This run uses the IHP SG13G2 PDK with a modified .lib file. The gates' delay, capacitance and power values were changed, so the results differ from those of the original IHP SG13G2. The other PDK files (.lef, .gds, wire RC) are unchanged.

==> src/rtl/uart_wb_slave_if.sv <==
// Wishbone slave bus bundle for the UART register block.
// The master drives the request side and the slave drives the termination side.
interface uart_wb_slave_if;
   logic [31:0] adr_i;
   logic [31:0] dat_i;
   logic [31:0] dat_o;
   logic [3:0]  sel_i;
   logic        we_i;
   logic        cyc_i;
   logic        stb_i;
   logic        ack_o;
   logic        err_o;
   logic        rty_o;
   logic        stall_o;

   modport master (
      output adr_i, dat_i, sel_i, we_i, cyc_i, stb_i,
      input  dat_o, ack_o, err_o, rty_o, stall_o
   );

   modport slave (
      input  adr_i, dat_i, sel_i, we_i, cyc_i, stb_i,
      output dat_o, ack_o, err_o, rty_o, stall_o
   );
endinterface

==> src/rtl/uart_wb_slave.sv <==
// Memory-mapped UART front end: RX/TX byte FIFOs behind a Wishbone slave,
// plus an autonomous start handshake toward the async transmitter.
module uart_wb_slave #(
   parameter int FIFO_DEPTH = 16
) (
   input  logic                  clk_bus,
   input  logic                  rst_bus,
   uart_wb_slave_if.slave        bus,
   input  logic [7:0]            rx_data,
   input  logic                  rx_ready,
   output logic [7:0]            tx_data,
   output logic                  tx_start,
   input  logic                  tx_busy
);

   localparam int AW = (FIFO_DEPTH > 2) ? $clog2(FIFO_DEPTH) : 1;
   localparam logic [AW:0] CNT_FULL = (AW+1)'(FIFO_DEPTH);
   localparam logic [AW:0] CNT_ZERO = (AW+1)'(0);
   localparam logic [AW:0] CNT_ONE  = (AW+1)'(1);
   localparam logic [AW-1:0] PTR_ONE = AW'(1);

   typedef enum logic [1:0] {
      TX_IDLE  = 2'd0,
      TX_START = 2'd1,
      TX_GUARD = 2'd2
   } tx_state_t;

   tx_state_t       tx_state;
   tx_state_t       tx_state_next;

   logic [7:0]      rx_mem [FIFO_DEPTH];
   logic [7:0]      tx_mem [FIFO_DEPTH];
   logic [AW-1:0]   rx_wr_ptr;
   logic [AW-1:0]   rx_rd_ptr;
   logic [AW-1:0]   tx_wr_ptr;
   logic [AW-1:0]   tx_rd_ptr;
   logic [AW:0]     rx_count;
   logic [AW:0]     tx_count;
   logic            rx_overflow;

   logic            ack;
   logic            err;
   logic            rty;
   logic [31:0]     dat;
   logic [31:0]     rd_data;

   logic [1:0]      reg_sel;
   logic            accept;
   logic            is_data;
   logic            is_status;
   logic            is_unmapped;
   logic            rx_empty;
   logic            rx_full;
   logic            tx_empty;
   logic            tx_full;
   logic            tx_idle;
   logic            rx_push;
   logic            rx_pop;
   logic            tx_wr_req;
   logic            tx_push;
   logic            tx_pop;
   logic            tx_retry;
   logic            ovf_set;
   logic            ovf_clr;
   logic            unused_bits;

   assign reg_sel     = bus.adr_i[3:2];
   assign accept      = bus.cyc_i & bus.stb_i;
   assign is_data     = (reg_sel == 2'd0);
   assign is_status   = (reg_sel == 2'd1);
   assign is_unmapped = reg_sel[1];

   assign rx_empty    = (rx_count == CNT_ZERO);
   assign rx_full     = (rx_count == CNT_FULL);
   assign tx_empty    = (tx_count == CNT_ZERO);
   assign tx_full     = (tx_count == CNT_FULL);
   assign tx_idle     = tx_empty & (tx_state == TX_IDLE) & ~tx_busy;

   // A pop frees the slot a same-cycle push needs, so full-with-pop still pushes.
   assign rx_pop      = accept & ~bus.we_i & is_data & ~rx_empty;
   assign rx_push     = rx_ready & (~rx_full | rx_pop);
   assign ovf_set     = rx_ready & rx_full & ~rx_pop;
   assign ovf_clr     = accept & bus.we_i & is_status & bus.sel_i[0] & bus.dat_i[2];

   assign tx_wr_req   = accept & bus.we_i & is_data & bus.sel_i[0];
   assign tx_push     = tx_wr_req & (~tx_full | tx_pop);
   assign tx_retry    = tx_wr_req & tx_full & ~tx_pop;

   assign bus.ack_o   = ack;
   assign bus.err_o   = err;
   assign bus.rty_o   = rty;
   assign bus.dat_o   = dat;
   assign bus.stall_o = 1'b0;

   assign unused_bits = ^{bus.adr_i[31:4], bus.adr_i[1:0], bus.dat_i[31:8],
                          bus.sel_i[3:1]};

   // Transmit sequencer: pop when idle, then fixed START and GUARD cycles.
   always_comb begin
      tx_state_next = tx_state;
      tx_pop        = 1'b0;
      case (tx_state)
         TX_IDLE: begin
            if (!tx_empty && !tx_busy) begin
               tx_pop        = 1'b1;
               tx_state_next = TX_START;
            end else begin
               tx_state_next = TX_IDLE;
            end
         end
         TX_START: tx_state_next = TX_GUARD;
         TX_GUARD: tx_state_next = TX_IDLE;
         default:  tx_state_next = TX_IDLE;
      endcase
   end

   // Read-data selection for the register addressed by the current strobe.
   always_comb begin
      rd_data = 32'd0;
      if (bus.we_i) begin
         rd_data = 32'd0;
      end else begin
         case (reg_sel)
            2'd0: begin
               if (rx_empty) begin
                  rd_data = 32'd0;
               end else begin
                  rd_data = {24'd0, rx_mem[rx_rd_ptr]};
               end
            end
            2'd1:    rd_data = {28'd0, tx_idle, rx_overflow, ~tx_full, ~rx_empty};
            default: rd_data = 32'd0;
         endcase
      end
   end

   // Bus termination and read data, registered one cycle after acceptance.
   always_ff @(posedge clk_bus or posedge rst_bus) begin
      if (rst_bus) begin
         ack <= 1'b0;
         err <= 1'b0;
         rty <= 1'b0;
         dat <= 32'd0;
      end else begin
         ack <= accept & ~is_unmapped & ~tx_retry;
         err <= accept & is_unmapped;
         rty <= tx_retry;
         dat <= accept ? rd_data : 32'd0;
      end
   end

   // RX FIFO pointers, occupancy and sticky overflow flag (set beats clear).
   always_ff @(posedge clk_bus or posedge rst_bus) begin
      if (rst_bus) begin
         rx_wr_ptr   <= {AW{1'b0}};
         rx_rd_ptr   <= {AW{1'b0}};
         rx_count    <= CNT_ZERO;
         rx_overflow <= 1'b0;
      end else begin
         if (rx_push) rx_wr_ptr <= rx_wr_ptr + PTR_ONE;
         if (rx_pop)  rx_rd_ptr <= rx_rd_ptr + PTR_ONE;
         case ({rx_push, rx_pop})
            2'b10:   rx_count <= rx_count + CNT_ONE;
            2'b01:   rx_count <= rx_count - CNT_ONE;
            default: rx_count <= rx_count;
         endcase
         if (ovf_set) begin
            rx_overflow <= 1'b1;
         end else if (ovf_clr) begin
            rx_overflow <= 1'b0;
         end else begin
            rx_overflow <= rx_overflow;
         end
      end
   end

   // TX FIFO pointers and occupancy.
   always_ff @(posedge clk_bus or posedge rst_bus) begin
      if (rst_bus) begin
         tx_wr_ptr <= {AW{1'b0}};
         tx_rd_ptr <= {AW{1'b0}};
         tx_count  <= CNT_ZERO;
      end else begin
         if (tx_push) tx_wr_ptr <= tx_wr_ptr + PTR_ONE;
         if (tx_pop)  tx_rd_ptr <= tx_rd_ptr + PTR_ONE;
         case ({tx_push, tx_pop})
            2'b10:   tx_count <= tx_count + CNT_ONE;
            2'b01:   tx_count <= tx_count - CNT_ONE;
            default: tx_count <= tx_count;
         endcase
      end
   end

   // FIFO storage; contents need no reset since occupancy gates every read.
   always_ff @(posedge clk_bus) begin
      if (rx_push) rx_mem[rx_wr_ptr] <= rx_data;
      if (tx_push) tx_mem[tx_wr_ptr] <= bus.dat_i[7:0];
   end

   // Sequencer state, start pulse and held transmit byte.
   always_ff @(posedge clk_bus or posedge rst_bus) begin
      if (rst_bus) begin
         tx_state <= TX_IDLE;
         tx_start <= 1'b0;
         tx_data  <= 8'd0;
      end else begin
         tx_state <= tx_state_next;
         tx_start <= tx_pop;
         if (tx_pop) begin
            tx_data <= tx_mem[tx_rd_ptr];
         end else begin
            tx_data <= tx_data;
         end
      end
   end

endmodule

==> src/flat_wrapper.sv <==
// flat-port wrapper written by rule: the top's interface ports become plain ports
module uart_wb_slave_flat 
#(
   parameter int FIFO_DEPTH = 16
)
  (clk_bus, rst_bus, rx_data, rx_ready, tx_data, tx_start, tx_busy, bus_adr_i, bus_dat_i, bus_sel_i, bus_we_i, bus_cyc_i, bus_stb_i, bus_dat_o, bus_ack_o, bus_err_o, bus_rty_o, bus_stall_o);
  uart_wb_slave_if bus_i ();
  input  logic clk_bus;
  input  logic rst_bus;
  input  logic [7:0] rx_data;
  input  logic rx_ready;
  output logic [7:0] tx_data;
  output logic tx_start;
  input  logic tx_busy;
  input wire logic [$bits(bus_i.adr_i)-1:0] bus_adr_i;
  input wire logic [$bits(bus_i.dat_i)-1:0] bus_dat_i;
  input wire logic [$bits(bus_i.sel_i)-1:0] bus_sel_i;
  input wire logic [$bits(bus_i.we_i)-1:0] bus_we_i;
  input wire logic [$bits(bus_i.cyc_i)-1:0] bus_cyc_i;
  input wire logic [$bits(bus_i.stb_i)-1:0] bus_stb_i;
  output wire logic [$bits(bus_i.dat_o)-1:0] bus_dat_o;
  output wire logic [$bits(bus_i.ack_o)-1:0] bus_ack_o;
  output wire logic [$bits(bus_i.err_o)-1:0] bus_err_o;
  output wire logic [$bits(bus_i.rty_o)-1:0] bus_rty_o;
  output wire logic [$bits(bus_i.stall_o)-1:0] bus_stall_o;
  assign bus_i.adr_i = bus_adr_i;
  assign bus_i.dat_i = bus_dat_i;
  assign bus_i.sel_i = bus_sel_i;
  assign bus_i.we_i = bus_we_i;
  assign bus_i.cyc_i = bus_cyc_i;
  assign bus_i.stb_i = bus_stb_i;
  assign bus_dat_o = bus_i.dat_o;
  assign bus_ack_o = bus_i.ack_o;
  assign bus_err_o = bus_i.err_o;
  assign bus_rty_o = bus_i.rty_o;
  assign bus_stall_o = bus_i.stall_o;
  uart_wb_slave #(.FIFO_DEPTH(FIFO_DEPTH)) u_core (.clk_bus(clk_bus), .rst_bus(rst_bus), .bus(bus_i), .rx_data(rx_data), .rx_ready(rx_ready), .tx_data(tx_data), .tx_start(tx_start), .tx_busy(tx_busy));
endmodule
==> config.mk <==
export PLATFORM = ihp-sg13g2
export DESIGN_NAME = uart_wb_slave_flat
export DESIGN_NICKNAME = d
export VERILOG_FILES = /design/src/rtl/uart_wb_slave_if.sv /design/src/rtl/uart_wb_slave.sv /design/src/flat_wrapper.sv
export SDC_FILE = /design/constraint.sdc
export NUM_CORES = 1
export LEC_CHECK = 0
export BUFFER_PORTS_ARGS = -buffer_cell sg13g2_buf_2
export CORE_ASPECT_RATIO = 1.4
export CORE_UTILIZATION = 50
export DETAILED_ROUTE_END_ITERATION = 8
export LIB_FILES = /design/modified/sg13g2_stdcell_typ_1p20V_25C.lib
export PLACE_DENSITY = 0.71
export SLEW_MARGIN = 20
export SYNTH_ARGS = -nofsm -noshare
export SYNTH_HDL_FRONTEND = slang
export SYNTH_SLANG_ARGS = --single-unit
==> constraint.sdc <==
create_clock -name clk_bus -period 3.65 [get_ports clk_bus]
set_input_delay 0.1825 -clock clk_bus [delete_from_list [all_inputs] [get_ports clk_bus]]
set_output_delay 0.1825 -clock clk_bus [all_outputs]
set_load 0.02 [all_outputs]
==> ihp-sg13g2_excerpts/config.mk <==
# From ihp-sg13g2/config.mk (excerpt)
# A value set with ?= is a default, which the design's own settings replace.
export DONT_USE_CELLS += \
sg13g2_lgcp_1 \
sg13g2_sighold \
sg13g2_slgcp_1 \
sg13g2_dfrbp_2
export MIN_ROUTING_LAYER    ?= Metal2
export MAX_ROUTING_LAYER    ?= Metal5
==> ihp-sg13g2_excerpts/tech.lef <==
# From ihp-sg13g2/lef/sg13g2_tech.lef (excerpt)
LAYER Metal1
  TYPE ROUTING ;
  DIRECTION HORIZONTAL ;
  PITCH 0.42 ;
  WIDTH 0.16 ;
END Metal1
LAYER Metal2
  TYPE ROUTING ;
  DIRECTION VERTICAL ;
  PITCH 0.48 ;
  WIDTH 0.20 ;
END Metal2
LAYER Metal3
  TYPE ROUTING ;
  DIRECTION HORIZONTAL ;
  PITCH 0.42 ;
  WIDTH 0.20 ;
END Metal3
LAYER Metal4
  TYPE ROUTING ;
  DIRECTION VERTICAL ;
  PITCH 0.48 ;
  WIDTH 0.20 ;
END Metal4
LAYER Metal5
  TYPE ROUTING ;
  DIRECTION HORIZONTAL ;
  PITCH 0.42 ;
  WIDTH 0.20 ;
END Metal5
# From ihp-sg13g2/lef/sg13g2_stdcell.lef (excerpt)
SITE CoreSite
  CLASS CORE ;
  SIZE 0.48 BY 3.78 ;
END CoreSite
==> ihp-sg13g2_excerpts/setRC.tcl <==
# From ihp-sg13g2/setRC.tcl (excerpt)
# kohm/um and pF/um, for estimates until the routed wires are extracted.
set_layer_rc -layer Metal2 -resistance 2.53519E-03 -capacitance 1.69121E-04
set_layer_rc -layer Metal3 -resistance 1.54329E-03 -capacitance 1.82832E-04
set_layer_rc -layer Metal4 -resistance 6.31424E-04 -capacitance 1.66454E-04
set_layer_rc -layer Metal5 -resistance 6.84051E-04 -capacitance 8.57431E-05
set_wire_rc -signal -resistance 2.07259E-03 -capacitance 1.73072E-04
set_wire_rc -clock -resistance 2.48603E-03 -capacitance 1.44812E-04
==> ihp-sg13g2_excerpts/modified/cells.lib <==
/* modified .lib: these are not the original PDK's values */
/* Excerpt of the modified library that the flow read. It holds, for a selection of cell families,
   the type with the most total area after synthesis (run 1). Some cells of the worst setup path
   after layout (run 1) are included. Some of that path's arcs have their delay table, with only the
   index points near the path's slews and loads. Of an arc's conditions, only those that set its
   delay on the path are kept. The other tables are samples, cut to their first index points. Other
   cells, attributes and tables are omitted. */
/* /design/modified/sg13g2_stdcell_typ_1p20V_25C.lib (modified) */
library (sg13g2_stdcell_typ_1p20V_25C) {
  delay_model : table_lookup;
  capacitive_load_unit (1,pf);
  leakage_power_unit : "1pW";
  time_unit : "1ns";
  voltage_unit : "1V";
  nom_voltage : 1.2;
  power_lut_template (POWER_7x7ds1) {
    variable_1 : input_transition_time;
    variable_2 : total_output_net_capacitance;
  }
  lu_table_template (TIMING_DELAY_7x7ds1) {
    variable_1 : input_net_transition;
    variable_2 : total_output_net_capacitance;
  }
  power_lut_template (passive_POWER_7x1ds1) {
    variable_1 : input_transition_time;
  }
  cell (sg13g2_a22oi_1) {
    area : 10.8486;
    cell_leakage_power : 97.2055;
    pin (Y) {
      direction : "output";
      function : "!((A1*A2)+(B1*B2))";
      max_capacitance : 0.3;
      timing () {
        related_pin : "A1";
        timing_sense : negative_unate;
        timing_type : combinational;
        cell_rise (TIMING_DELAY_7x7ds1) {
          index_1 ("0.0186, 0.0966");
          index_2 ("0.001, 0.0234");
          values ( \
            "0.0470455, 0.161429", \
            "0.0713644, 0.190405" \
          );
        }
      }
    }
    pin (A1) {
      direction : "input";
      capacitance : 0.00294843;
      rise_capacitance : 0.00292654;
      fall_capacitance : 0.00297032;
    }
    pin (A2) {
      direction : "input";
      capacitance : 0.00294091;
      rise_capacitance : 0.00298971;
      fall_capacitance : 0.00289211;
    }
    pin (B1) {
      direction : "input";
      capacitance : 0.00288598;
      rise_capacitance : 0.0030163;
      fall_capacitance : 0.00275567;
    }
    pin (B2) {
      direction : "input";
      capacitance : 0.00286462;
      rise_capacitance : 0.00292485;
      fall_capacitance : 0.0028044;
    }
  }
  cell (sg13g2_and2_1) {
    area : 9.072;
    cell_leakage_power : 173.389;
    pin (X) {
      direction : "output";
      function : "(A*B)";
      max_capacitance : 0.3;
    }
    pin (A) {
      direction : "input";
      capacitance : 0.00289852;
      rise_capacitance : 0.00290058;
      fall_capacitance : 0.00289644;
    }
    pin (B) {
      direction : "input";
      capacitance : 0.00289118;
      rise_capacitance : 0.00295203;
      fall_capacitance : 0.00283032;
    }
  }
  cell (sg13g2_and2_2) {
    area : 10.8864;
    pin (X) {
      direction : "output";
      function : "(A*B)";
      max_capacitance : 0.6;
      timing () {
        related_pin : "A";
        timing_sense : positive_unate;
        timing_type : combinational;
        cell_rise (TIMING_DELAY_7x7ds1) {
          index_1 ("0.0966, 0.174, 0.3294");
          index_2 ("0.001, 0.0468");
          values ( \
            "0.0900159, 0.149804", \
            "0.109795, 0.17103", \
            "0.138661, 0.202814" \
          );
        }
      }
    }
    pin (A) {
      direction : "input";
      capacitance : 0.00289405;
      rise_capacitance : 0.00289861;
      fall_capacitance : 0.00288948;
    }
    pin (B) {
      direction : "input";
      capacitance : 0.00291067;
      rise_capacitance : 0.00297701;
      fall_capacitance : 0.00284433;
    }
  }
  cell (sg13g2_buf_1) {
    area : 7.2576;
    pin (X) {
      direction : "output";
      function : "A";
      max_capacitance : 0.3;
      timing () {
        related_pin : "A";
        timing_sense : positive_unate;
        timing_type : combinational;
        cell_rise (TIMING_DELAY_7x7ds1) {
          index_1 ("0.0186, 0.0966, 0.174");
          index_2 ("0.0234, 0.039");
          values ( \
            "0.113009, 0.155713", \
            "0.146243, 0.189017", \
            "0.167363, 0.210056" \
          );
        }
      }
    }
    pin (A) {
      direction : "input";
      capacitance : 0.00201442;
      rise_capacitance : 0.00204053;
      fall_capacitance : 0.0019883;
    }
  }
  cell (sg13g2_buf_4) {
    area : 14.5152;
    cell_leakage_power : 344.101;
    pin (X) {
      direction : "output";
      function : "A";
      max_capacitance : 1.2;
      internal_power () {
        related_pin : "A";
        rise_power (POWER_7x7ds1) {
          index_1 ("0.0186, 0.0966, 0.174");
          index_2 ("0.001, 0.0936");
          values ( \
            "0.0174003, 0.0191182", \
            "0.0171454, 0.0183435", \
            "0.0174131, 0.0180985" \
          );
        }
      }
    }
    pin (A) {
      direction : "input";
      capacitance : 0.00329491;
      rise_capacitance : 0.00343469;
      fall_capacitance : 0.00315515;
    }
  }
  cell (sg13g2_dfrbpq_1) {
    area : 48.9888;
    cell_leakage_power : 347.151;
    pin (Q) {
      direction : "output";
      function : "IQ";
      max_capacitance : 0.3;
      timing () {
        related_pin : "CLK";
        timing_sense : non_unate;
        timing_type : rising_edge;
        cell_rise (TIMING_DELAY_7x7ds1) {
          index_1 ("0.0186, 0.0966, 0.174");
          index_2 ("0.001, 0.0234");
          values ( \
            "0.151623, 0.214909", \
            "0.188067, 0.251911", \
            "0.212965, 0.276693" \
          );
        }
      }
    }
    pin (CLK) {
      direction : "input";
      capacitance : 0.00318513;
      rise_capacitance : 0.00341475;
      fall_capacitance : 0.00291724;
      internal_power () {
        rise_power (passive_POWER_7x1ds1) {
          index_1 ("0.0186, 0.0966");
          values ( \
            "0.0164597, 0.0158841" \
          );
        }
      }
    }
    pin (D) {
      direction : "input";
      capacitance : 0.00163256;
      rise_capacitance : 0.00162096;
      fall_capacitance : 0.00164418;
    }
    pin (RESET_B) {
      direction : "input";
      capacitance : 0.00584966;
      rise_capacitance : 0.00586108;
      fall_capacitance : 0.00584014;
    }
    ff (IQ,IQN) {
      clear : "RESET_B'";
      clocked_on : "CLK";
      next_state : "D";
    }
  }
  cell (sg13g2_inv_1) {
    area : 5.4432;
    cell_leakage_power : 38.432;
    pin (Y) {
      direction : "output";
      function : "!(A)";
      max_capacitance : 0.3;
      timing () {
        related_pin : "A";
        timing_sense : negative_unate;
        timing_type : combinational;
        cell_rise (TIMING_DELAY_7x7ds1) {
          index_1 ("0.0186, 0.0966");
          index_2 ("0.001, 0.0234");
          values ( \
            "0.0232381, 0.0959335", \
            "0.0450117, 0.143938" \
          );
        }
      }
    }
    pin (A) {
      direction : "input";
      capacitance : 0.00243733;
      rise_capacitance : 0.00248132;
      fall_capacitance : 0.00239335;
    }
  }
  cell (sg13g2_mux2_1) {
    area : 18.144;
    cell_leakage_power : 293.143;
    pin (X) {
      direction : "output";
      function : "(!S*A0)+(S*A1)";
      max_capacitance : 0.3;
      timing () {
        related_pin : "S";
        timing_sense : positive_unate;
        timing_type : combinational;
        when : "(!A0 * A1)";
        cell_fall (TIMING_DELAY_7x7ds1) {
          index_1 ("0.3294, 0.6408, 1.263");
          index_2 ("0.001, 0.0234, 0.039");
          values ( \
            "0.149704, 0.20424, 0.232632", \
            "0.186566, 0.24613, 0.275367", \
            "0.235425, 0.3037, 0.334694" \
          );
        }
      }
      internal_power () {
        related_pin : "S";
        rise_power (POWER_7x7ds1) {
          index_1 ("0.0186, 0.0966, 0.174");
          index_2 ("0.001, 0.0234");
          values ( \
            "0.0167013, 0.0174016", \
            "0.0165332, 0.017198", \
            "0.0164758, 0.0170103" \
          );
        }
      }
    }
    pin (A0) {
      direction : "input";
      capacitance : 0.00236347;
      rise_capacitance : 0.00239956;
      fall_capacitance : 0.00232737;
    }
    pin (A1) {
      direction : "input";
      capacitance : 0.00245192;
      rise_capacitance : 0.00248787;
      fall_capacitance : 0.00241597;
    }
    pin (S) {
      direction : "input";
      capacitance : 0.00429276;
      rise_capacitance : 0.0043321;
      fall_capacitance : 0.00425343;
    }
  }
  cell (sg13g2_nand2_1) {
    area : 7.2576;
    cell_leakage_power : 84.4954;
    pin (Y) {
      direction : "output";
      function : "!(A*B)";
      max_capacitance : 0.3;
    }
    pin (A) {
      direction : "input";
      capacitance : 0.00236646;
      rise_capacitance : 0.00240066;
      fall_capacitance : 0.00233226;
    }
    pin (B) {
      direction : "input";
      capacitance : 0.00244206;
      rise_capacitance : 0.00253874;
      fall_capacitance : 0.00234536;
    }
  }
  cell (sg13g2_nand3b_1) {
    area : 12.7008;
    pin (Y) {
      direction : "output";
      function : "!(!A_N*B*C)";
      max_capacitance : 0.3;
      timing () {
        related_pin : "A_N";
        timing_sense : positive_unate;
        timing_type : combinational;
        cell_fall (TIMING_DELAY_7x7ds1) {
          index_1 ("0.0186, 0.0966");
          index_2 ("0.039, 0.0648");
          values ( \
            "0.353485, 0.530727", \
            "0.390109, 0.567653" \
          );
        }
      }
    }
    pin (A_N) {
      direction : "input";
      capacitance : 0.0018225;
      rise_capacitance : 0.00184707;
      fall_capacitance : 0.00179792;
    }
    pin (B) {
      direction : "input";
      capacitance : 0.00243793;
      rise_capacitance : 0.00252461;
      fall_capacitance : 0.00235125;
    }
    pin (C) {
      direction : "input";
      capacitance : 0.00245167;
      rise_capacitance : 0.00255114;
      fall_capacitance : 0.00235219;
    }
  }
  cell (sg13g2_nor2_1) {
    area : 7.2576;
    cell_leakage_power : 79.6066;
    pin (Y) {
      direction : "output";
      function : "!(A+B)";
      max_capacitance : 0.3;
    }
    pin (A) {
      direction : "input";
      capacitance : 0.00270621;
      rise_capacitance : 0.00268084;
      fall_capacitance : 0.00273157;
    }
    pin (B) {
      direction : "input";
      capacitance : 0.00259796;
      rise_capacitance : 0.00266357;
      fall_capacitance : 0.00253235;
    }
  }
  cell (sg13g2_nor2_2) {
    area : 10.8864;
    pin (Y) {
      direction : "output";
      function : "!(A+B)";
      max_capacitance : 0.3;
      timing () {
        related_pin : "A";
        timing_sense : negative_unate;
        timing_type : combinational;
        cell_rise (TIMING_DELAY_7x7ds1) {
          index_1 ("0.3294, 0.6408");
          index_2 ("0.0234, 0.039");
          values ( \
            "0.158786, 0.20373", \
            "0.202922, 0.260102" \
          );
        }
      }
    }
    pin (A) {
      direction : "input";
      capacitance : 0.00516495;
      rise_capacitance : 0.00512426;
      fall_capacitance : 0.00520565;
    }
    pin (B) {
      direction : "input";
      capacitance : 0.00498784;
      rise_capacitance : 0.0051185;
      fall_capacitance : 0.00485718;
    }
  }
  cell (sg13g2_o21ai_1) {
    area : 9.072;
    cell_leakage_power : 77.2504;
    pin (Y) {
      direction : "output";
      function : "!((A1+A2)*B1)";
      max_capacitance : 0.3;
      timing () {
        related_pin : "A1";
        timing_sense : negative_unate;
        timing_type : combinational;
        cell_rise (TIMING_DELAY_7x7ds1) {
          index_1 ("0.0186, 0.0966");
          index_2 ("0.001, 0.0234");
          values ( \
            "0.0461206, 0.154303", \
            "0.0657903, 0.176662" \
          );
        }
      }
    }
    pin (A1) {
      direction : "input";
      capacitance : 0.00424815;
      rise_capacitance : 0.00436487;
      fall_capacitance : 0.00413144;
    }
    pin (A2) {
      direction : "input";
      capacitance : 0.00420916;
      rise_capacitance : 0.0044447;
      fall_capacitance : 0.00397361;
    }
    pin (B1) {
      direction : "input";
      capacitance : 0.00404413;
      rise_capacitance : 0.00415752;
      fall_capacitance : 0.00393075;
    }
  }
  cell (sg13g2_or4_1) {
    area : 14.5152;
    cell_leakage_power : 127.832;
    pin (X) {
      direction : "output";
      function : "(A+B+C+D)";
      max_capacitance : 0.3;
      timing () {
        related_pin : "A";
        timing_sense : positive_unate;
        timing_type : combinational;
        cell_rise (TIMING_DELAY_7x7ds1) {
          index_1 ("0.0186, 0.0966");
          index_2 ("0.001, 0.0234, 0.039");
          values ( \
            "0.0547155, 0.111125, 0.146915", \
            "0.0896103, 0.145896, 0.181698" \
          );
        }
      }
    }
    pin (A) {
      direction : "input";
      capacitance : 0.0024067;
      rise_capacitance : 0.00241895;
      fall_capacitance : 0.00239445;
    }
    pin (B) {
      direction : "input";
      capacitance : 0.00232235;
      rise_capacitance : 0.00235499;
      fall_capacitance : 0.00228972;
    }
    pin (C) {
      direction : "input";
      capacitance : 0.00229188;
      rise_capacitance : 0.00233929;
      fall_capacitance : 0.00224448;
    }
    pin (D) {
      direction : "input";
      capacitance : 0.00221553;
      rise_capacitance : 0.00231251;
      fall_capacitance : 0.00211855;
    }
  }
  cell (sg13g2_tiehi) {
    area : 7.2576;
    cell_leakage_power : 69.6793;
    pin (L_HI) {
      direction : "output";
      function : "1";
    }
  }
  cell (sg13g2_xnor2_1) {
    area : 14.5152;
    cell_leakage_power : 163.604;
    pin (Y) {
      direction : "output";
      function : "!(A^B)";
      max_capacitance : 0.3;
      timing () {
        related_pin : "A";
        timing_sense : non_unate;
        timing_type : combinational;
        cell_rise (TIMING_DELAY_7x7ds1) {
          index_1 ("0.0186, 0.0966, 0.174");
          index_2 ("0.001, 0.0234, 0.039");
          values ( \
            "0.0407971, 0.139811, 0.20726", \
            "0.0614534, 0.163937, 0.231659", \
            "0.0742854, 0.184775, 0.253082" \
          );
        }
      }
    }
    pin (A) {
      direction : "input";
      capacitance : 0.00460987;
      rise_capacitance : 0.00463708;
      fall_capacitance : 0.00458265;
    }
    pin (B) {
      direction : "input";
      capacitance : 0.00417241;
      rise_capacitance : 0.00418988;
      fall_capacitance : 0.00415495;
    }
  }
}
(results with the modified .lib)
; ---- Use of the excerpt's cells after synthesis (run 1)
[synth_cells_by_type]
columns = cell, n, total_area_um2
row1 = dfrbpq_1, 304, 14892.6
row2 = mux2_1, 270, 4898.9
row3 = buf_4, 41, 595.1
row4 = buf_1, 58, 420.9
row5 = xnor2_1, 21, 304.8
row6 = nand2_1, 33, 239.5
row7 = o21ai_1, 25, 226.8
row8 = nor2_1, 27, 196.0
row9 = a22oi_1, 10, 108.5
row10 = and2_1, 7, 63.5
row11 = inv_1, 8, 43.5
row12 = nand3b_1, 3, 38.1
row13 = or4_1, 1, 14.5
row14 = and2_2, 1, 10.9
row15 = nor2_2, 1, 10.9
row16 = tiehi, 1, 7.3
row17 = other types (19), 194, 3977.2
row18 = all cells, 1005, 26049.0

; ---- Slew, load and delay along the final worst setup path (run 1)
; Loads are pin plus wire capacitance. Wire resistance can move a delay away from a plain table lookup.
[layout_launch]
kind = input to register
port_arrival_ns = 0.1825
[layout_arcs]
columns = cell, arc, edges, wire_delay_in_ns, input_transition_ns, load_cap_pF, cell_delay_ns, out_arrival_ns
row1 = buf_2, A->X, fall->fall, 0.0000, 0.0001, 0.0055, 0.0572, 0.2398
row2 = nand3b_1, A_N->Y, fall->fall, 0.0000, 0.0208, 0.0491, 0.4224, 0.6622
row3 = nor2_2, A->Y, fall->rise, 0.0020, 0.4800, 0.0275, 0.1933, 0.8576
row4 = and2_2, A->X, rise->rise, 0.0003, 0.1478, 0.0227, 0.1318, 0.9896
row5 = buf_1, A->X, rise->rise, 0.0003, 0.0493, 0.0270, 0.1358, 1.1257
row6 = buf_1, A->X, rise->rise, 0.0004, 0.1139, 0.0253, 0.1560, 1.2821
row7 = nand3_1, A->Y, rise->fall, 0.0004, 0.1074, 0.0833, 0.6656, 1.9481
row8 = mux2_1, S->X, fall->fall, 0.0021, 0.7917, 0.0032, 0.2045, 2.1547
[layout_path_end]
arrival_ns = 2.1547
t_required_ns = 3.8223
path_slack_ns = 1.6676

(results with the modified .lib)
==> results of run 1 <==
worst max-delay path, cell delays in order:
cell      delay [ps]
buf_2             60
nand3b_1         420
nor2_2           190
and2_2           130
buf_1            140
buf_1            160
nand3_1          670
mux2_1           200
worst paths after layout:
| kind | to | startpoint | slack [ps] | depth (start not counted) |
|---|---|---|---|---|
| worst min register to register | u_core.tx_state[1] | u_core.tx_state[1] | 240 | 1 |
| max in group asynchronous | u_core.tx_rd_ptr[2] | rst_bus | 2540 | 5 |
| min in group asynchronous | u_core.rx_wr_ptr[2] | rst_bus | 250 | 2 |
| worst max-delay path | u_core.tx_mem[5][0] | bus_adr_i[3] | 1670 | 8 |
| worst max register to register | u_core.tx_mem[5][0] | u_core.tx_state[0] | 1780 | 7 |
| worst min-delay path | u_core.bus.dat_o[0] | bus_we_i | 60 | 2 |
kinds of logic (layout without fill, tap and decap cells):
family | Yosys count | count (layout) | synth area share [%]
muxes | 338 | 338 | 28.8
DFF | 304 | 304 | 57.2
and+or+nand+nor | 147 | 147 | 5.10
buffers and inverters | 144 | 181 | 5.91
AOI/OAI and AO/OA | 46 | 46 | 1.67
xor gates and xnor gates | 24 | 24 | 1.34
other | 2 | 281 | 0.0557
state kept, by name (all words and copies together), names as in the netlist, 2 cells and up:
| register | count |
|---|---|
| u_core.rx_mem | 128 |
| u_core.tx_mem | 128 |
| u_core.tx_rd_ptr | 4 |
| u_core.rx_count | 5 |
| u_core.tx_data | 8 |
| u_core.rx_wr_ptr | 4 |
| u_core.tx_state | 2 |
| u_core.tx_wr_ptr | 4 |
| u_core.rx_rd_ptr | 4 |
| u_core.tx_count | 5 |
| u_core.bus.dat_o | 8 |
routing by layer:
metal	vias up	global-route usage (%)	share of wire [%]	routed length (µm)
Metal1	4233	-	-	-
Metal2	3756	21.4	60	24800
Metal3	75	11.4	39	16300
Metal4	0	0	1.1	452
Metal5	-	0	0	0
through the flow:
stage / instance area (µm²) / hold slack (ps)
6_report: 29600 / 55.6
5_1_grt: 29600 / 19.8
4_1_cts: 29600 / 24.3
3_5_place_dp: 27600 / 232
3_3_place_gp: 27600 / 229
2_1_floorplan: 28100 / 222
cell type report:
| type | instances | share of cell area, % |
|---|---|---|
| repair buffers | 124 | 3.32 |
| clock buffers | 49 | 6.85 |
| inverters | 8 | 0.147 |
| tie cells | 281 | 6.89 |
| flip-flops and latches | 304 | 50.3 |
| multi-input cells | 555 | 32.5 |
layout by cell type, fill, tap and decap left out, types with 2 or more instances in the layout:
cell type  synthesis  final
nand2b_1          11     11
nor2_1            27     27
buf_16             0     40
mux2_1           270    270
a22oi_1           10     10
dfrbpq_1         304    304
xnor2_1           21     21
nor2b_2            3      3
and2_1             7      7
tiehi              1    256
mux4_1            68     68
nor3_2             2      2
nand3_1           25     25
o21ai_1           25     25
nand4_1            7      7
nor3_1            13     13
buf_2             22     45
buf_8              7      9
xor2_1             3      3
nor4_2             2      2
buf_1             58     79
inv_1              8      8
nor2b_1            5      5
nand3b_1           3      3
tielo              1     25
and3_1             3      3
nand2_1           33     33
a21oi_1           11     11
where the power goes:
group,internal (mW),switching (mW),total (mW)
sequential,8.53,0.333,8.86
clock,1.72,0.964,2.68
combinational,2.48,0.812,3.29
==> impl_metrics.yaml, run 1 <==
status:
  status: "finished, final reports clean"
timing:
  hold_viol: 0
  setup_viol: 0
  period_needed_ps: 1980
  drv_fanout: 0
  clock-skew-final_ps: 7.89
  maxSlewHeadroom_pct: 68.4
  finalWorstSetupSlack_ps: 1670
  setup_tns_ps: 0
  finalCritPeriodShare_pct: 54.3
  tightest_slew_ps: 793
  clock.fmax_mhz: 504
  rsz0062_at_grt: "false"
  final_max_slew_viol_count: 0
worst_hold_path:
  hold_path.class: "input port to flip-flop"
die:
  tap-cell-count: 0
  dieArea_um2: 69500
  initial_core_util_pct: 50.4
  design.core.area_um2: 51700
  chipHeight_um: 305
  pin_count: 128
  die_x_um: 228
  rows: 71
synth:
  synth_common_cells: "dfrbpq_1, mux2_1, mux4_1"
  ys_ff_latch: 304
  ys_seq_area_share_pct: 57.2
  yosysWarnings: 1
  synthDominantCellAreaShare_pct: 57.2
  synth.distinct_cells: 35
  yosys.cell_count.top_type: "dfrbpq_1"
  synth-main-ff-cell: "dfrbpq_1"
  synth_area_per_cell_um2: 25.9
  yosysTopAreaCell: "dfrbpq_1"
  synthesis.area_um2: 26000
  synthTopCellsByArea: "dfrbpq_1, mux2_1, mux4_1"
  syn_inst: 1005
worst_setup_path:
  endpoint_kind: "flip-flop"
  crit_type: "input port to flip-flop"
  cp_data_required_time_ps: 3820
  critPathArrivalTime_ps: 2150
  critPathMaxFanout: 8
  start_kind: "input port"
routing:
  vias_per_cell: 6.10
  vias: 8064
  drt_iter0_markers: 269
  routed_wl_um: 41500
  drtPass1Iterations: 4
  wl_per_cell_um: 31.4
  remaining_drc_errors: 0
  ant_nets: 0
finish:
  fin_cells: 1321
  final_net_count: 1404
  multiInputGateArea_um2: 9600
  final_util_pct: 57.3
  diodes: 0
  nFillCells: 2512
  regArea_um2: 14900
  drive_above_1_share_pct: 7.87
  area_delta_synth_final_pct: 13.6
placement:
  pre_cts_ws_ps: 1380
  placed_cells: 1272
  io_buffer_count: 45
  dpl.hpwl_um: 31000
  gp_congestion: 0.476
clock_tree:
  cts_resized: 0
  cts_buffers: 47
  clock_latency_ps: 290
  hold_buffers: 0
  cts_tree: "built"
  cts_sinks: 304
  clockBufferDepth: 3
  cts_setup_buffers: 0
  cts_htree_levels: 3
  clk_pin_slew_ps: 30
  cts_root_buf: "buf_8"
global_routing:
  grt_antenna_before_repair: 0
  grt_first_pass_wirelength_um: 64200
  grt_pass1_vias: 8754
  grt_max_degree: 9
  track_usage_pct: 7.97
  grt_overflow: 0
power_and_ir_drop:
  total_leakage_power_nw: 1800
  ir_worst_vdd_uv: 5790
  finalPower_mw: 14.8
  power.density_nw_per_um2: 502
run:
  cap_violations: 0
Note: power is estimated with default switching activity, not from simulation.
==> run 2, diff against run 1 <==
==> constraint.sdc (replaced) <==
create_clock -name clk_bus -period 2.04 [get_ports clk_bus]
set_input_delay 0.102 -clock clk_bus [delete_from_list [all_inputs] [get_ports clk_bus]]
set_output_delay 0.102 -clock clk_bus [all_outputs]
set_load 0.02 [all_outputs]
(results with the modified .lib)
==> impl_metrics.yaml, run 2 (synthesis gave the netlist of run 1 again) <==
global_routing:
  grt_first_pass_wirelength_um: 64600
  track_usage_pct: 8.02
  grt_overflow: 0
  grt_pass1_vias: 8885
  grt_antenna_before_repair: 0
  grt_max_degree: 9
clock_tree:
  cts_sinks: 304
  cts_tree: "built"
  cts_buffers: 47
  clk_pin_slew_ps: 30
  cts_root_buf: "buf_8"
  cts_setup_buffers: 0
  clock_latency_ps: 290
  clockBufferDepth: 3
  cts_htree_levels: 3
timing:
  setup_tns_ps: 0
  clock.fmax_mhz: 568
  maxSlewHeadroom_pct: 86.9
  tightest_slew_ps: 329
  finalCritPeriodShare_pct: 86.3
  rsz0062_at_grt: "false"
  clock-skew-final_ps: 7.94
  period_needed_ps: 1760
  finalWorstSetupSlack_ps: 280
  setup_viol: 0
  hold_viol: 0
  drv_fanout: 0
  final_max_slew_viol_count: 0
finish:
  reg_top3: "u_core.rx_mem: 128 flops, u_core.tx_mem: 128 flops"
  drive_above_1_share_pct: 8.76
  final_common_cell: "dfrbpq_1"
  fin_cells: 1370
  area_delta_synth_final_pct: 15.6
  final_net_count: 1453
  final_cell_mix: "dfrbpq_1, mux2_1, tiehi"
  stdcell_area_um2: 30100
  diodes: 0
routing:
  remaining_drc_errors: 0
  wl_metal4_um: 417
  drt_iter0_markers: 325
  routed_wl_um: 42000
  ant_nets: 0
  vias: 8181
  wl_per_cell_um: 30.7
  vias_per_cell: 5.97
  dr_wl_metal3_um: 15900
  wl_metal2_um: 25700
  drtPass1Iterations: 4
worst_setup_path:
  cp_slowest_stage_delay_ps: 360
  crit_type: "input port to flip-flop"
  cp_cell_sequence: "dlygate4sd3_1 -> buf_2 -> nand3b_1 -> nor2_2 -> and2_2 -> buf_1 -> buf_1 -> nand3_1 -> buf_1 -> mux2_1"
  cp_slowest_cell: "dlygate4sd3_1"
  start_kind: "input port"
  critPathMaxFanout: 8
  crit_top_cell: "buf_1"
  endpoint_kind: "flip-flop"
  cp_data_required_time_ps: 2220
  critPathArrivalTime_ps: 1940
placement:
  pre_cts_ws_ps: 359
  io_buffer_count: 45
  dpl.hpwl_um: 31500
  gp_congestion: 0.474
  placement.cell_area_um2: 27800
  placed_cells: 1306
die:
  die_x_um: 228
  chipHeight_um: 305
  rows: 71
  tap-cell-count: 0
  pin_count: 128
  design.core.area_um2: 51700
  dieArea_um2: 69500
  initial_core_util_pct: 50.4
worst_hold_path:
  hold_path.class: "input port to flip-flop"
run:
  cap_violations: 0
status:
  status: "finished, final reports clean"
power_and_ir_drop:
  finalPower_mw: 26.6
  total_leakage_power_nw: 1770
  power.density_nw_per_um2: 883
  ir_worst_vdd_uv: 9710
run 2: where the power goes:
part           switching, mW  internal [mW]  total (mW)
Clock                   1.73           3.07        4.81
Sequential             0.620           15.3        15.9
Combinational           1.44           4.45        5.90
run 2: timing repair:
action | CTS | global route
resized for setup | 0 | 0
hold buffers | 15 | 0
hold endpoints to repair | 30 | 0
run 2: final timing paths:
kind,startpoint,to,slack (ps),depth (start not counted)
worst min register to register,u_core.tx_state[1],u_core.tx_state[1],240,1
min in group asynchronous,rst_bus,u_core.bus.dat_o[0],140,2
worst max-delay path,bus_adr_i[3],u_core.tx_mem[6][1],280,10
worst min-delay path,bus_dat_i[2],u_core.tx_mem[11][2],30,2
max in group asynchronous,rst_bus,u_core.tx_data[3],1320,4
worst max register to register,u_core.tx_count[1],u_core.tx_mem[1][1],480,8
run 2: layer usage:
layer	vias up	GRT usage, %	part of all wire, %
Metal1	4335	-	-
Metal2	3780	22.0	61
Metal3	66	11.1	38
Metal4	0	0.0124	0.99
Metal5	-	0	0
run 2: area by class of cell:
type	count	area (µm²)
Fill cell	2476	21500
Sequential cell	304	14900
Multi-Input combinational cell	555	9600
Tie cell	281	2040
Clock buffer	49	2030
Timing Repair Buffer	173	1510
Inverter	8	43.5
run 2: critical path, delay by kind of cell:
family / cells / cell delay [ps]
AND/OR/NAND/NOR: 4 / 700
multiplexers: 1 / 150
buffers and inverters: 5 / 990
run 2: stage by stage:
| stage | hold slack (ps) | utilization (%) |
|---|---|---|
| 2_1_floorplan | 156 | - |
| 5_1_grt | 8.60 | 58.3 |
| 6_report | 27.3 | 58.3 |
| 3_5_place_dp | 237 | 53.9 |
| 4_1_cts | 3.70 | 58.3 |
| 3_3_place_gp | 228 | 53.9 |
==> run 3, diff against run 2 <==
--- a/config.mk
+++ b/config.mk
@@ -5,7 +5,7 @@
 export SDC_FILE = /design/constraint.sdc
 export NUM_CORES = 1
 export LEC_CHECK = 0
-export BUFFER_PORTS_ARGS = -buffer_cell sg13g2_buf_2
+export BUFFER_PORTS_ARGS = -buffer_cell sg13g2_buf_4
 export CORE_ASPECT_RATIO = 1.4
 export CORE_UTILIZATION = 50
 export DETAILED_ROUTE_END_ITERATION = 8
(results with the modified .lib)
==> impl_metrics.yaml, run 3 (synthesis gave the netlist of run 1 again) <==
worst_setup_path:
  critPathMaxFanout: 8
  r2r_start: "u_core.tx_count[1]"
  cp_data_required_time_ps: 2210
  r2r-end: "u_core.tx_mem[6][6]"
  crit_top_cell: "buf_1"
  cp.buffers_inverters: 5
  rrSetupSlack_ps: 440
  ff2ff_path_depth: 8
  start_kind: "input port"
  critPathArrivalTime_ps: 1870
  cp_slowest_cell: "dlygate4sd3_1"
  crit_type: "input port to flip-flop"
  cp_cell_sequence: "dlygate4sd3_1 -> buf_4 -> nand3b_1 -> nor2_2 -> and2_2 -> buf_1 -> buf_1 -> nand3_1 -> buf_1 -> mux2_1"
  endpoint_kind: "flip-flop"
  path_delay_family: "buffers and inverters"
  cp_slowest_stage_delay_ps: 350
timing:
  setup_viol: 0
  setup_tns_ps: 0
  rsz0062_at_grt: "false"
  period_needed_ps: 1700
  final_max_slew_viol_count: 0
  maxSlewHeadroom_pct: 82.4
  clock.fmax_mhz: 589
  finalCritPeriodShare_pct: 83.3
  drv_fanout: 0
  tightest_slew_ps: 441
  clock-skew-final_ps: 10.0
  hold_viol: 0
worst_hold_path:
  hp-start: "bus_sel_i[0]"
  min_to: "u_core.bus.rty_o"
  hold_path.class: "input port to flip-flop"
  min_path_cells: 3
clock_tree:
  cts_htree_levels: 3
  cts_setup_buffers: 0
  cts_sinks: 304
  cts_root_buf: "buf_8"
  cts_tree: "built"
  clockBufferDepth: 3
  clock_latency_ps: 290
  hold_buffers: 17
  cts_resized: 0
  clk_pin_slew_ps: 20
  cts_buffers: 47
finish:
  final_common_cell: "dfrbpq_1"
  area_delta_synth_final_pct: 16.6
  final_cell_mix: "dfrbpq_1, mux2_1, tiehi"
  reg_top3: "u_core.rx_mem: 128 flops, u_core.tx_mem: 128 flops"
  final_net_count: 1455
  final_util_pct: 58.8
  diodes: 0
  drive_above_1_share_pct: 8.02
  nFillCells: 2494
routing:
  vias: 8202
  routed_wl_um: 42200
  drtPass1Iterations: 4
  ant_nets: 0
  wl_per_cell_um: 30.8
  remaining_drc_errors: 0
  vias_per_cell: 5.98
  drt_iter0_markers: 339
placement:
  dpl.hpwl_um: 32100
  io_buffer_count: 45
  gp_congestion: 0.474
run:
  cap_violations: 0
global_routing:
  track_usage_pct: 8.05
  grt_overflow: 0
  grt_antenna_before_repair: 0
  grt_first_pass_wirelength_um: 65200
  grt_max_degree: 9
  grt_pass1_vias: 8908
power_and_ir_drop:
  power.density_nw_per_um2: 876
  total_leakage_power_nw: 1750
  ir_worst_vdd_uv: 11800
  finalPower_mw: 26.6
die:
  rows: 71
  chipHeight_um: 305
  design.core.area_um2: 51700
  tap-cell-count: 0
  die_x_um: 228
  pin_count: 128
  dieArea_um2: 69500
  initial_core_util_pct: 50.4
status:
  status: "finished, final reports clean"
run 3: routing by layer:
metal	up-vias	wire length (µm)	track usage, %
Metal5	-	0	0
Metal4	0	999	0.161
Metal3	114	15600	10.8
Metal2	3755	25600	22.4
Metal1	4333	-	-
run 3: power breakdown:
part | switching, mW | total, mW | internal, mW
Clock | 1.72 | 4.79 | 3.07
Sequential | 0.613 | 15.9 | 15.3
Combinational | 1.45 | 5.93 | 4.48
Total | 3.78 | 26.6 | 22.8
run 3: cell type report:
class | count | area, µm² | area share, %
repair buffers | 175 | 1760 | 5.80
inverters | 8 | 43.5 | 0.143
flip-flops and latches | 304 | 14900 | 49.0
multi-input cells | 555 | 9600 | 31.6
clock buffers | 49 | 2030 | 6.67
tie cells | 281 | 2040 | 6.72
run 3: through the flow:
stage,hold WS (ps),cell area [µm²],setup WS [ps],instances
after floorplan,156,28100,647,1284
after global placement,228,28100,460,1306
after detailed placement,233,28100,408,1306
after CTS,36.4,30400,352,1372
after global routing,38.5,30400,210,1372
final,50.7,30400,341,1372
run 3: how the worst max path moves through the flow:
stage                             from                  end  slack, ps  cells after the start
after floorplan                rst_bus     u_core.bus.ack_o        650                      1
after global placement    bus_adr_i[3]  u_core.tx_mem[4][0]        460                      9
after detailed placement  bus_adr_i[3]  u_core.tx_mem[4][4]        410                      9
after CTS                 bus_adr_i[3]  u_core.tx_mem[4][4]        350                     10
after global routing      bus_adr_i[3]  u_core.tx_mem[6][4]        210                     10
final                     bus_adr_i[3]  u_core.tx_mem[3][4]        340                     10
run 3: worst reg2reg max path, delay by kind of cell, from the launching register on:
kind	cells	stage delay, ps
buffers and inverters	3	550
AND/OR/NAND/NOR	4	530
flip-flops	1	220
multiplexers	1	180
